## src/rtl/obj_detect_ctrl_if.sv

```systemverilog
// Sensor inputs, direction report handshake and status outputs of obj_detect_ctrl.
// master = the controller side, slave = the sensor/consumer side.
interface obj_detect_ctrl_if;
    logic       front_sensor;
    logic       left_sensor;
    logic       right_sensor;
    logic       back_sensor;
    logic       dir_valid;
    logic [2:0] dir_code;
    logic       dir_ack;
    logic       invalid_combo;
    logic [7:0] event_count;

    modport master (
        input  front_sensor, left_sensor, right_sensor, back_sensor, dir_ack,
        output dir_valid, dir_code, invalid_combo, event_count
    );

    modport slave (
        output front_sensor, left_sensor, right_sensor, back_sensor, dir_ack,
        input  dir_valid, dir_code, invalid_combo, event_count
    );
endinterface

```

## src/rtl/obj_detect_ctrl.sv

```systemverilog
// Purpose: synchronize + debounce four object sensors, report one direction code per new pattern.
// Latency: raw change to stab in DEBOUNCE+2 edges, stab to dir_valid in 1 edge (2 from WAIT_CHANGE).
// Backpressure: a report is held until dir_ack; sensor changes meanwhile are not queued.
module obj_detect_ctrl #(
    parameter int DEBOUNCE = 4
) (
    input  logic              clk,
    input  logic              reset,
    obj_detect_ctrl_if.master bus
);
    localparam logic [7:0] DEB_CNT = 8'(DEBOUNCE);

    typedef enum logic [1:0] {
        IDLE        = 2'd0,
        REPORT      = 2'd1,
        WAIT_CHANGE = 2'd2
    } state_t;

    state_t     state, state_nxt;
    logic [3:0] raw_vec, sync1, sync2, cand, stab, rep_vec;
    logic [7:0] deb_cnt, event_cnt;
    logic [2:0] stab_code, code_q;
    logic       stab_valid, stab_inv;
    logic       stab_upd, inv_pulse;
    logic       load_rep, take_ack;

    assign raw_vec = {bus.front_sensor, bus.left_sensor, bus.right_sensor, bus.back_sensor};

    // stab loads on the edge the run-length counter reaches DEBOUNCE
    always_ff @(posedge clk or posedge reset) begin
        if (reset) begin
            sync1    <= 4'd0;
            sync2    <= 4'd0;
            cand     <= 4'd0;
            stab     <= 4'd0;
            deb_cnt  <= 8'd0;
            stab_upd <= 1'b0;
        end else begin
            sync1    <= raw_vec;
            sync2    <= sync1;
            stab_upd <= 1'b0;
            if (sync2 != cand) begin
                cand    <= sync2;
                deb_cnt <= 8'd1;
            end else if (deb_cnt < DEB_CNT) begin
                deb_cnt <= deb_cnt + 8'd1;
                if (deb_cnt + 8'd1 == DEB_CNT) begin
                    stab     <= cand;
                    stab_upd <= (cand != stab);
                end
            end
        end
    end

    always_comb begin
        stab_code  = 3'd0;
        stab_valid = 1'b1;
        stab_inv   = 1'b0;
        case (stab)
            4'b1000: stab_code = 3'd0;
            4'b0100: stab_code = 3'd1;
            4'b0010: stab_code = 3'd2;
            4'b0001: stab_code = 3'd3;
            4'b1010: stab_code = 3'd4;
            4'b1100: stab_code = 3'd5;
            4'b0011: stab_code = 3'd6;
            4'b0101: stab_code = 3'd7;
            4'b0000: stab_valid = 1'b0;
            default: begin
                stab_valid = 1'b0;
                stab_inv   = 1'b1;
            end
        endcase
    end

    always_ff @(posedge clk or posedge reset) begin
        if (reset) begin
            inv_pulse <= 1'b0;
        end else begin
            inv_pulse <= stab_upd && stab_inv;
        end
    end

    always_comb begin
        state_nxt = state;
        load_rep  = 1'b0;
        take_ack  = 1'b0;
        case (state)
            IDLE: begin
                if (stab_valid) begin
                    load_rep  = 1'b1;
                    state_nxt = REPORT;
                end
            end
            REPORT: begin
                if (bus.dir_ack) begin
                    take_ack  = 1'b1;
                    state_nxt = WAIT_CHANGE;
                end
            end
            WAIT_CHANGE: begin
                if (stab != rep_vec) begin
                    state_nxt = IDLE;
                end
            end
            default: state_nxt = IDLE;
        endcase
    end

    always_ff @(posedge clk or posedge reset) begin
        if (reset) begin
            state     <= IDLE;
            code_q    <= 3'd0;
            rep_vec   <= 4'd0;
            event_cnt <= 8'd0;
        end else begin
            state <= state_nxt;
            if (load_rep) begin
                code_q  <= stab_code;
                rep_vec <= stab;
            end
            if (take_ack && event_cnt != 8'hFF) begin
                event_cnt <= event_cnt + 8'd1;
            end
        end
    end

    assign bus.dir_valid     = (state == REPORT);
    assign bus.dir_code      = code_q;
    assign bus.invalid_combo = inv_pulse;
    assign bus.event_count   = event_cnt;
endmodule

```

## src/flat_wrapper.sv

```systemverilog
// flat-port wrapper written by rule: the top's interface ports become plain ports
module obj_detect_ctrl_flat 
#(
    parameter int DEBOUNCE = 4
)
  (clk, reset, bus_front_sensor, bus_left_sensor, bus_right_sensor, bus_back_sensor, bus_dir_ack, bus_dir_valid, bus_dir_code, bus_invalid_combo, bus_event_count);
  obj_detect_ctrl_if bus_i ();
  input  logic clk;
  input  logic reset;
  input wire logic [$bits(bus_i.front_sensor)-1:0] bus_front_sensor;
  input wire logic [$bits(bus_i.left_sensor)-1:0] bus_left_sensor;
  input wire logic [$bits(bus_i.right_sensor)-1:0] bus_right_sensor;
  input wire logic [$bits(bus_i.back_sensor)-1:0] bus_back_sensor;
  input wire logic [$bits(bus_i.dir_ack)-1:0] bus_dir_ack;
  output wire logic [$bits(bus_i.dir_valid)-1:0] bus_dir_valid;
  output wire logic [$bits(bus_i.dir_code)-1:0] bus_dir_code;
  output wire logic [$bits(bus_i.invalid_combo)-1:0] bus_invalid_combo;
  output wire logic [$bits(bus_i.event_count)-1:0] bus_event_count;
  assign bus_i.front_sensor = bus_front_sensor;
  assign bus_i.left_sensor = bus_left_sensor;
  assign bus_i.right_sensor = bus_right_sensor;
  assign bus_i.back_sensor = bus_back_sensor;
  assign bus_i.dir_ack = bus_dir_ack;
  assign bus_dir_valid = bus_i.dir_valid;
  assign bus_dir_code = bus_i.dir_code;
  assign bus_invalid_combo = bus_i.invalid_combo;
  assign bus_event_count = bus_i.event_count;
  obj_detect_ctrl #(.DEBOUNCE(DEBOUNCE)) u_core (.clk(clk), .reset(reset), .bus(bus_i));
endmodule
```

## config.mk

```make
export PLATFORM = ihp-sg13g2
export DESIGN_NAME = obj_detect_ctrl_flat
export DESIGN_NICKNAME = d
export VERILOG_FILES = /design/src/rtl/obj_detect_ctrl_if.sv /design/src/rtl/obj_detect_ctrl.sv /design/src/flat_wrapper.sv
export SDC_FILE = /design/constraint.sdc
export NUM_CORES = 1
export LEC_CHECK = 0
export ABC_AREA = 1
export BUFFER_PORTS_ARGS = -buffer_cell sg13g2_buf_2
export CORE_MARGIN = 24
export CORE_UTILIZATION = 39
export DETAILED_ROUTE_END_ITERATION = 12
export PLACE_DENSITY_LB_ADDON = 0.15
export SYNTH_ARGS = -nofsm -noshare
export SYNTH_HDL_FRONTEND = slang
export SYNTH_SLANG_ARGS = --single-unit
export TNS_END_PERCENT = 50
```

## constraint.sdc

```tcl
create_clock -name clk -period 1.85 [get_ports clk]
set_input_delay 0.2775 -clock clk [delete_from_list [all_inputs] [get_ports clk]]
set_output_delay 0.2775 -clock clk [all_outputs]
set_load 0.02 [all_outputs]
```

# After elaboration in Yosys (flattened, before gate mapping)
# Cells that the tools add are included.
# op_classes
add_sub_neg,2
mux,16
order_cmp,1
n_bitwise,1
n_eq_ne,18
n_reduce_logical,9
# ops
operator,n
3-bit one-hot mux with 7 select lines,1
8-bit by 1-bit adder with 8-bit output (second input constant),2
8-bit two-way mux,2
4-bit equality test (second input constant),3
4-bit != test,3
1-bit two-way mux,9
9-bit OR reduction,1
4-bit by 2-bit equality test with 1-bit output (second input constant),2
4-bit by 3-bit equality test with 1-bit output (second input constant),2
8-bit by 3-bit equality test with 1-bit output (second input constant),1
8-bit by 3-bit < comparator with 1-bit output (second input constant),1
8-bit != test (second input constant),1
8-bit OR reduction,1
2-bit two-way mux,3
2-bit one-hot mux with 3 select lines,1
3-bit AND reduction,2
4-bit by 1-bit equality test with 1-bit output (second input constant),1
4-bit logical NOT,1
2-bit by 1-bit != test with 1-bit output (second input constant),2
2-bit by 1-bit equality test with 1-bit output (second input constant),1
2-bit equality test (second input constant),1
1-bit logical AND,2
2-bit logical NOT,1
2-bit != test (second input constant),1
2 further kinds,2
# totals
output_inout_bits,13
regBits,43

# Depth between registers and ports, before layout
# Gate-level depths: netlist of run 1.
# logic_depth
word_depth,5
mapped_depth,8
mapped_depth_nobuf,6

# Worst setup path before layout of run 1
# OpenSTA, ideal clock, no wires.
# synth_timing
path_kind,reg2reg
start,register u_core.event_cnt[0] (netlist: u_core.bus.event_count[0])
end,register u_core.event_cnt[0] (netlist: u_core.bus.event_count[0])
period_less_slack_ps,1012
setup_slack_ps,838
path_buffers,0
t_required_ps,1731
stages_incl_launch_ff,7
arrival_ps,893
path_cell_list,dfrbpq_1 nand2_2 nor3_2 nand4_1 nand2_2 nand2_1 nand2_1
# synth_between
elab_chain_cells,2
elab_cells_between_ends,3
classes_between,add/sub (1); eq/ne (1); reduce/logical (1)
# synth_lines
item,line_no,text
from (decl),obj_detect_ctrl.sv:21,"logic [7:0] deb_cnt, event_cnt;"
from (signal assigned),obj_detect_ctrl.sv:123,event_cnt <= event_cnt + 8'd1;
branches (longest 2 deep; another with 8-bit by 1-bit adder with 8-bit output),n/a,
# Several ways; the timed one is not identified.
# A chain may end at the register's enable or synchronous reset.

# Final worst setup path of run 1
# Same ends and word-level chain as after synthesis.

==> flow_summary.yaml, run 1 <==
drt:
  drtPass1Iterations: 4
  remaining_drcs: 0
  postRouteAntennaNets: 0
  drt-metal2-wl_um: 2570
  wl_metal3_um: 2120
  metal4_wirelength_um: 33
  drt_iter0_drc: 60
  avgViaCountPerCell: 5.59
  route.final.wire_length_um: 4730
  routed-via-count: 1225
  post_drt_wl_per_cell_um: 21.6
floorplan:
  floorplan.rows: 23
  initial_core_util_pct: 41.6
  core_region_area_mm2: 0.00805
  die_width_um: 141
  io_pins: 20
  dieHeight_um: 141
  well_taps: 0
  dieArea_mm2: 0.0198
yosys:
  synth.top_cells.by_area: "sg13g2_dfrbpq_1, sg13g2_nand2_1, sg13g2_xnor2_1"
  compound_gate_fraction_of_synth_area_pct: 4.87
  yosysTopAreaCell: "sg13g2_dfrbpq_1"
  ys_warn_count: 1
  mean_syn_cell_area_um2: 18.2
  yosysTopAreaCellShare_pct: 62.8
  synth-seq-cells: 43
  simple_gate_portion_of_the_synthesized_area_pct: 20.0
  synth-main-ff-cell: "sg13g2_dfrbpq_1"
  yosys.area_share.xor_xnor_pct: 6.93
  mux_share_of_post_synthesis_cell_area_pct: 1.08
  synth.yosys.seq_area_share_pct: 62.8
  netlist_area_mm2: 0.00335
  synth_comb_area_leader: "simple AND/OR/NAND/NOR gates"
  post_syn_nets: 191
  count_of_cell_types_in_the_netlist: 20
  netlist_instances: 184
sta:
  slew_violations: 0
  unrepaired_setup_endpoints_after_global_routing: "false"
  fmax_mhz: 894
  fin_worst_skew_ns: 0.00307
  setup-tns-final_ns: 0
  fin_ws_ns: 0.731
  max-slew-margin-rel_pct: 85.4
  timing.final.crit_period_ns: 1.12
  fanout_violations: 0
  period_share_pct: 60.5
  fin_hold_ws_ns: 0.135
  worstMarginPinSlew_ns: 0.367
  hold_viol_final: 0
  final_setup_viols: 0
power:
  power.switching_uw: 507
  clockPowerShare_pct: 17.0
  power_switching_share_pct: 22.1
  p_per_area_mw_per_mm2: 622
  power.static_leakage_uw: 0.289
  cellInternalPower_uw: 1790
  irDropWorstVdd_v: 0.0148
  seq_power_share_pct: 66.1
  power.share.combinational_pct: 16.9
final_layout:
  final_layout_size_suffix_gt1_share_pct: 14.6
  final_util_pct: 45.8
  final_net_count: 223
  layout_commonest_cell: "sg13g2_dfrbpq_1"
  final_area_mm2: 0.00369
  mostFrequentLayoutCells: "sg13g2_dfrbpq_1, sg13g2_nand2_1, sg13g2_inv_1, sg13g2_buf_2, sg13g2_nor2_1"
  layout-area-overhead-vs-synth_pct: 10.0
  insertedDiodeCount: 0
setup_path:
  worst-endpoint-arrival_ns: 1.23
  criticalPathCategory: "reg -> reg"
  cp.required_ns: 1.96
  timing.critical_path.fanout_max: 7
  cp-start-kind: "flip-flop"
  setup.worst_path.end_class: "flip-flop"
status:
  status: "finished clean"
clock_tree:
  cts_root_buffer: "sg13g2_buf_4"
  numClockSinks: 43
  ctsHoldBuffers: 0
  path_clk_slew_ns: 0.04
  postCtsSetupRepairBufs: 0
  clk-insertion-delay-late_ns: 0.23
  cts_repair_resize_count: 0
  cts_max_level: 3
  tritoncts: "done"
  clock_tree.buffer_depth: 2
  cts_inserted_buffers: 9
grt:
  grt_pass1_vias: 1264
  gr-usage-all-layers_pct: 3.54
  initial_antenna_violation_count: 0
  grt-ovfl-total: 0
  grt_first_pass_wirelength_um: 7600
  grt_start_max_net_pins: 9
job:
  maxCapViolCount: 0
min_path:
  worst_hold_path_type: "in -> reg"
placement:
  pre_cts_slack_ns: 0.729
  place_congestion: 0.474
  io_buffer_count: 19
  post_dp_cell_area_mm2: 0.00353
  detailed_place_hpwl_um: 3510
[cell type report]
type | count | area [um2]
Fill cell | 479 | 4370
Inverter | 17 | 92.5
Multi-Input combinational cell | 118 | 1100
Clock buffer | 9 | 131
Clock inverter | 5 | 27.2
Timing Repair Buffer | 27 | 230
Sequential cell | 43 | 2110
[metrics by stage]
step / std cells / total power, uW
2_1_floorplan: 184 / 1810
3_3_place_gp: 205 / 1910
3_5_place_dp: 205 / 1920
4_1_cts: 219 / 2320
5_1_grt: 219 / 2400
6_report: 219 / 2290
[power by group through the flow]
stage | registers (uW) | logic, uW | clock network [uW]
after CTS | 1520 | 397 | 403
after global routing | 1530 | 435 | 439
final | 1520 | 389 | 390
after floorplan | 1540 | 275 | 0
after global placement | 1520 | 390 | 0
after detailed placement | 1530 | 392 | 0
[Yosys cell counts (all sizes together) (2+ instances only)]
library cell and number:
a21oi 5, buf 6, dfrbpq 43, inv 17, mux2 2, nand2 37, nand3 9, nand4 3
nor2 17, nor2b 10, nor3 4, o21ai 13, xnor2 12, xor2 4
[cells by family after synthesis]
group,after synthesis
multiplexers,2
flip-flops,43
XOR/XNOR,16
buffers and inverters,23
AO/OA/AOI/OAI,18
AND/OR/NAND/NOR,82
[sequential cells by signal (all words and copies together), names as in the netlist]
signal	flops
u_core.stab	4
u_core.state	2
u_core.sync1	4
u_core.rep_vec	4
u_core.cand	4
u_core.stab_upd	1
u_core.bus.dir_code	3
u_core.bus.event_count	8
u_core.deb_cnt	8
u_core.sync2	4
u_core.bus.invalid_combo	1
[layer usage]
layer	GRT usage, %	share of wire [%]
Metal2	8.94	54
Metal3	5.60	45
Metal4	0	0.70
Metal5	0	0
[final timing paths]
kind | startpoint | to | slack (ns) | depth (start not counted)
setup / recovery | u_core.bus.event_count[0] | u_core.bus.event_count[0] | 0.73 | 6
hold / removal | bus_front_sensor | u_core.sync1[3] | 0.13 | 1
setup reg to reg | u_core.bus.event_count[0] | u_core.bus.event_count[0] | 0.73 | 6
hold reg to reg | u_core.sync1[1] | u_core.sync2[1] | 0.20 | 0
max in group asynchronous | reset | u_core.bus.event_count[7] | 0.99 | 4
min in group asynchronous | reset | u_core.sync1[0] | 0.36 | 2
[worst max-delay path: stages (launching register included)]
cell and delay, ns:
sg13g2_dfrbpq_1 0.25, sg13g2_nand2_2 0.08, sg13g2_nor3_2 0.10, sg13g2_nand4_1 0.34
sg13g2_nand2_2 0.12, sg13g2_nand2_1 0.07, sg13g2_nand2_1 0.04
(Power assumes the default switching activity.)
==> inputs of run 2 (changes only) <==
==> constraint.sdc (replaced) <==
create_clock -name clk -period 1.1 [get_ports clk]
set_input_delay 0.165 -clock clk [delete_from_list [all_inputs] [get_ports clk]]
set_output_delay 0.165 -clock clk [all_outputs]
set_load 0.02 [all_outputs]
==> run 2 against run 1 <==
  * Critical path depth stayed put
  * Count of clock-buffer cells in the layout unchanged
  * Via count rose by 5.9%
==> flow_summary.yaml, run 2 (synthesized netlist as in run 1, its figures left out) <==
final_layout:
  fillCellCount: 475
  insertedDiodeCount: 0
  final_util_pct: 47.3
  final_area_mm2: 0.00381
  layout_commonest_cell: "sg13g2_dfrbpq_1"
  final-instance-count-excl-fill: 228
  layout-area-overhead-vs-synth_pct: 13.6
  final-seq-area_mm2: 0.00211
  mostFrequentLayoutCells: "sg13g2_dfrbpq_1, sg13g2_nand2_1, sg13g2_inv_1, sg13g2_buf_2, sg13g2_nor2_1"
  final_net_count: 232
  final_layout_size_suffix_gt1_share_pct: 18.0
  footprint_of_the_multi_input_gates_mm2: 0.00112
job:
  maxCapViolCount: 0
sta:
  timing.final.crit_period_ns: 0.991
  unrepaired_setup_endpoints_after_global_routing: "true"
  setup-tns-final_ns: 0
  max-slew-margin-rel_pct: 90.1
  hold_viol_final: 0
  period_share_pct: 90.1
  final_setup_viols: 0
  fanout_violations: 0
  slew_violations: 0
  fin_worst_skew_ns: 0.00397
  fmax_mhz: 1010
  worstMarginPinSlew_ns: 0.247
drt:
  drtPass1Iterations: 4
  drt_iter0_drc: 108
  routed-via-count: 1297
  drt-metal2-wl_um: 2650
  post_drt_wl_per_cell_um: 21.2
  remaining_drcs: 0
  route.final.wire_length_um: 4830
  avgViaCountPerCell: 5.69
  wl_metal3_um: 2030
  postRouteAntennaNets: 0
  metal4_wirelength_um: 144
placement:
  io_buffer_count: 19
  dp.cells: 209
  detailed_place_hpwl_um: 3560
  post_dp_cell_area_mm2: 0.00356
  place_congestion: 0.473
setup_path:
  path_delay_family: "simple AND/OR/NAND/NOR gates"
  criticalPathCategory: "reg -> reg"
  worst-endpoint-arrival_ns: 1.10
  rrSetupSlack_ns: 0.11
  r2r_end: "u_core.rep_vec[2]"
  path_buf_inv: 1
  cp-start-kind: "flip-flop"
  rr_worst_depth: 6
  timing.critical_path.fanout_max: 7
  cp_common_cell: "sg13g2_nand2_1"
  setup.worst_path.end_class: "flip-flop"
  cp.required_ns: 1.21
  worst_path_cell_chain: "nand2_1 > nand2_1 > nor2b_1 > nand2_2 > buf_1 > mux2_1"
  critical_path.max_stage_delay_ns: 0.24
  critical_path.slowest_cell: "sg13g2_dfrbpq_1"
  rr_startpoint: "u_core.stab[0]"
  worst-path-stages: 6
clock_tree:
  clock_tree.buffer_depth: 2
  cts_root_buffer: "sg13g2_buf_4"
  tritoncts: "done"
  cts_inserted_buffers: 9
  clk-insertion-delay-late_ns: 0.23
  path_clk_slew_ns: 0.05
  numClockSinks: 43
  cts_max_level: 3
power:
  irDropWorstVdd_v: 0.0124
  p_per_area_mw_per_mm2: 1020
  power.static_leakage_uw: 0.282
floorplan:
  well_taps: 0
  core_region_area_mm2: 0.00805
  floorplan.rows: 23
  initial_core_util_pct: 41.6
  dieHeight_um: 141
  io_pins: 20
  die_width_um: 141
  dieArea_mm2: 0.0198
min_path:
  timing.hold.worst.start: "bus_front_sensor"
  hold_crit_endpoint: "u_core.sync1[3]"
  worst_hold_path_type: "in -> reg"
  worst_hold_path.num_cells: 1
grt:
  grt_start_max_net_pins: 9
  grt-ovfl-total: 0
  gr-usage-all-layers_pct: 3.66
  initial_antenna_violation_count: 0
  grt_first_pass_wirelength_um: 7970
  grt_pass1_vias: 1371
status:
  status: "finished clean"
==> run 2: worst max path at each step <==
stage / end / start
finish: u_core.rep_vec[2] / u_core.stab[0]
global route: u_core.bus.event_count[6] / u_core.bus.event_count[0]
CTS: u_core.rep_vec[2] / u_core.stab[2]
detailed placement: u_core.rep_vec[2] / u_core.stab[2]
global placement: u_core.rep_vec[2] / u_core.stab[2]
floorplan: u_core.bus.event_count[0] / u_core.bus.event_count[0]
==> run 2: what timing repair did <==
action	CTS	global route
hold buffers	0	3
endpoints found under the setup margin	0	18
setup buffers	0	2
hold endpoints to repair	0	3
gates resized for setup	0	7
==> run 2: per-layer routing <==
layer | vias up | global-route usage [%] | part of all wire [%]
Metal4 | 2 | 0.117 | 3.0
Metal1 | 705 | - | -
Metal5 | - | 0 | 0.041
Metal3 | 35 | 5.82 | 42
Metal2 | 555 | 9.11 | 55
==> run 2: stage by stage <==
stage / hold WS (ns) / total power [uW] / setup slack (ns)
finish: 0.0246 / 3890 / 0.109
global route: 0.000188 / 4110 / -0.00379
CTS: 0.0121 / 3910 / 0.0570
detailed placement: 0.184 / 3250 / 0.0805
global placement: 0.184 / 3240 / 0.0870
floorplan: 0.184 / 3050 / 0.0881
==> run 2: area by class of cell <==
type / count / share of cell area [%]
multi-input combinational: 118 / 29.4
inverter: 17 / 2.48
clock buffer: 9 / 3.43
timing repair buffer: 36 / 8.58
sequential: 43 / 55.4
clock inverter: 5 / 0.715
==> run 2: where the power goes <==
part	internal, uW	switching, uW
clock	314	341
sequential	2410	142
combinational	308	383
total	3030	866
==> inputs of run 3 (changes only) <==
--- a/config.mk
+++ b/config.mk
@@ -10,7 +10,7 @@
 export CORE_MARGIN = 24
 export CORE_UTILIZATION = 39
 export DETAILED_ROUTE_END_ITERATION = 12
-export PLACE_DENSITY_LB_ADDON = 0.15
+export PLACE_DENSITY = 0.7
 export SYNTH_ARGS = -nofsm -noshare
 export SYNTH_HDL_FRONTEND = slang
 export SYNTH_SLANG_ARGS = --single-unit
==> constraint.sdc (replaced) <==
create_clock -name clk -period 0.9 [get_ports clk]
set_input_delay 0.135 -clock clk [delete_from_list [all_inputs] [get_ports clk]]
set_output_delay 0.135 -clock clk [all_outputs]
set_load 0.02 [all_outputs]
==> run 3 against run 2 <==
  * Maximum frequency increased by 10%
  * Largest cell class unchanged
  * Flip-flop and latch count stayed put
  * Final area is 9.3% higher
  * Wire length increased by 1.2%
  * Final cell count is 14% higher
  * Global-route usage about the same
  * Utilization rose by 4.4 points
  * Highest routed layer is now Metal4
  * Setup slack worse by 0.11 ns
  * Via count rose by 1.5%
  * The flow now finishes with violations (setup timing)
  * Hold slack better by 0.099 ns
  * Clock power increased by 23%
  * Critical endpoint is now u_core.bus.event_count[6]
==> flow_summary.yaml, run 3 (synthesized netlist as in run 1, its figures left out) <==
status:
  status: "finished, violations left"
  failed_checks: "setup timing"
setup_path:
  critical_path.max_stage_delay_ns: 0.20
  cp.required_ns: 1.01
  cp_common_cell: "sg13g2_nor2_1"
  setup.worst_path.end_class: "flip-flop"
  critical_path.slowest_cell: "sg13g2_dfrbpq_2"
  timing.critical_path.fanout_max: 3
  path_delay_family: "simple AND/OR/NAND/NOR gates"
  worst_path_cell_chain: "buf_1 > nand3_1 > nor3_2 > nand2_1 > nor2_1 > nor2_1 > nor2_1"
  criticalPathCategory: "reg -> reg"
  worst-endpoint-arrival_ns: 1.02
  path_buf_inv: 1
  cp-start-kind: "flip-flop"
sta:
  worstMarginPinSlew_ns: 0.193
  timing.final.crit_period_ns: 0.901
  final_setup_viols: 1
  max-slew-margin-rel_pct: 92.3
  unrepaired_setup_endpoints_after_global_routing: "true"
  fanout_violations: 0
  hold_viol_final: 0
  slew_violations: 0
  fin_ws_ns: -0.000518
  fmax_mhz: 1110
  period_share_pct: 100
  fin_worst_skew_ns: 0.00661
  fin_hold_ws_ns: 0.123
final_layout:
  final-instance-count-excl-fill: 261
  insertedDiodeCount: 0
  final_layout_size_suffix_gt1_share_pct: 24.1
  layout_commonest_cell: "sg13g2_dfrbpq_1"
  final_area_mm2: 0.00416
  layout-area-overhead-vs-synth_pct: 24.1
  final_util_pct: 51.7
  final_net_count: 265
  mostFrequentLayoutCells: "sg13g2_dfrbpq_1, sg13g2_buf_1, sg13g2_nand2_1, sg13g2_buf_2, sg13g2_inv_1"
power:
  irDropWorstVdd_v: 0.00984
  power.static_leakage_uw: 0.267
  p_per_area_mw_per_mm2: 1190
drt:
  route.final.wire_length_um: 4890
  routed-via-count: 1316
  wl_metal3_um: 2130
  drtPass1Iterations: 4
  metal4_wirelength_um: 21
  postRouteAntennaNets: 0
  drt_iter0_drc: 79
  post_drt_wl_per_cell_um: 18.7
  remaining_drcs: 0
  max_used_layer: "Metal4"
  avgViaCountPerCell: 5.04
  drt-metal2-wl_um: 2740
clock_tree:
  cts_inserted_buffers: 9
  clock_tree.buffer_depth: 2
  cts_root_buffer: "sg13g2_buf_4"
  tritoncts: "done"
  cts_max_level: 3
  path_clk_slew_ns: 0.05
  numClockSinks: 43
  clk-insertion-delay-late_ns: 0.23
placement:
  io_buffer_count: 19
  dp.cells: 234
  detailed_place_hpwl_um: 3630
  post_dp_cell_area_mm2: 0.00376
  place_congestion: 0.484
  pre_cts_slack_ns: -0.0233
grt:
  grt_pass1_vias: 1414
  grt_first_pass_wirelength_um: 7890
  grt_start_max_net_pins: 9
  initial_antenna_violation_count: 0
  gr-usage-all-layers_pct: 3.71
  grt-ovfl-total: 0
floorplan:
  dieHeight_um: 141
  floorplan.rows: 23
  die_width_um: 141
  initial_core_util_pct: 41.6
  core_region_area_mm2: 0.00805
  well_taps: 0
  dieArea_mm2: 0.0198
  io_pins: 20
job:
  maxCapViolCount: 0
min_path:
  worst_hold_path_type: "in -> reg"
-- run 3: worst paths after layout --
kind / from / to / slack [ns] / cells past startpoint
min in group asynchronous: reset / u_core.cand[3] / 0.27 / 3
max: u_core.bus.event_count[1] / u_core.bus.event_count[6] / -0.0005 / 7
max reg2reg: u_core.bus.event_count[1] / u_core.bus.event_count[6] / -0.0005 / 7
min: bus_dir_ack / u_core.state[0] / 0.12 / 4
min reg2reg: u_core.sync1[2] / u_core.sync2[2] / 0.20 / 0
max in group asynchronous: reset / u_core.bus.event_count[4] / 0.50 / 3
-- run 3: final cells by class --
type,count,area [um2]
fill,450,3890
inverter,17,98.0
clock inverter,5,27.2
timing repair buffer,69,631
clock buffer,9,131
multi-input combinational,118,1160
sequential,43,2110
-- run 3: repair_timing --
item                                    in CTS  in global routing
endpoints found under the hold margin        4                  0
resized for setup                            6                 22
gates cloned                                 0                  0
endpoints found under the setup margin       8                 27
hold buffers                                 4                  0
pin swaps                                    0                  7
setup buffers                                2                  7
-- run 3: worst register-to-register path, stage delays in order (launching register included) --
cell,delay [ns]
sg13g2_dfrbpq_2,0.20
sg13g2_buf_1,0.07
sg13g2_nand3_1,0.11
sg13g2_nor3_2,0.12
sg13g2_nand2_1,0.07
sg13g2_nor2_1,0.11
sg13g2_nor2_1,0.05
sg13g2_nor2_1,0.05
-- run 3: layer usage --
| layer | global-route usage (%) | up-vias |
|---|---|---|
| Metal1 | - | 768 |
| Metal2 | 8.80 | 538 |
| Metal3 | 6.30 | 10 |
| Metal4 | 0 | 0 |
| Metal5 | 0 | - |
-- run 3: power by group --
group,internal [uW],total [uW],switching (uW)
Combinational,531,1090,562
Clock,384,806,423
Sequential,2950,3070,125
Total,3860,4970,1110
-- run 3: per-stage QoR --
step,total power [uW],setup TNS [ns]
finish,4970,-0.000518
global route,5230,-0.517
global placement,4040,-0.00582
detailed placement,4060,-0.0382
CTS,4910,0
floorplan,3720,-0.691
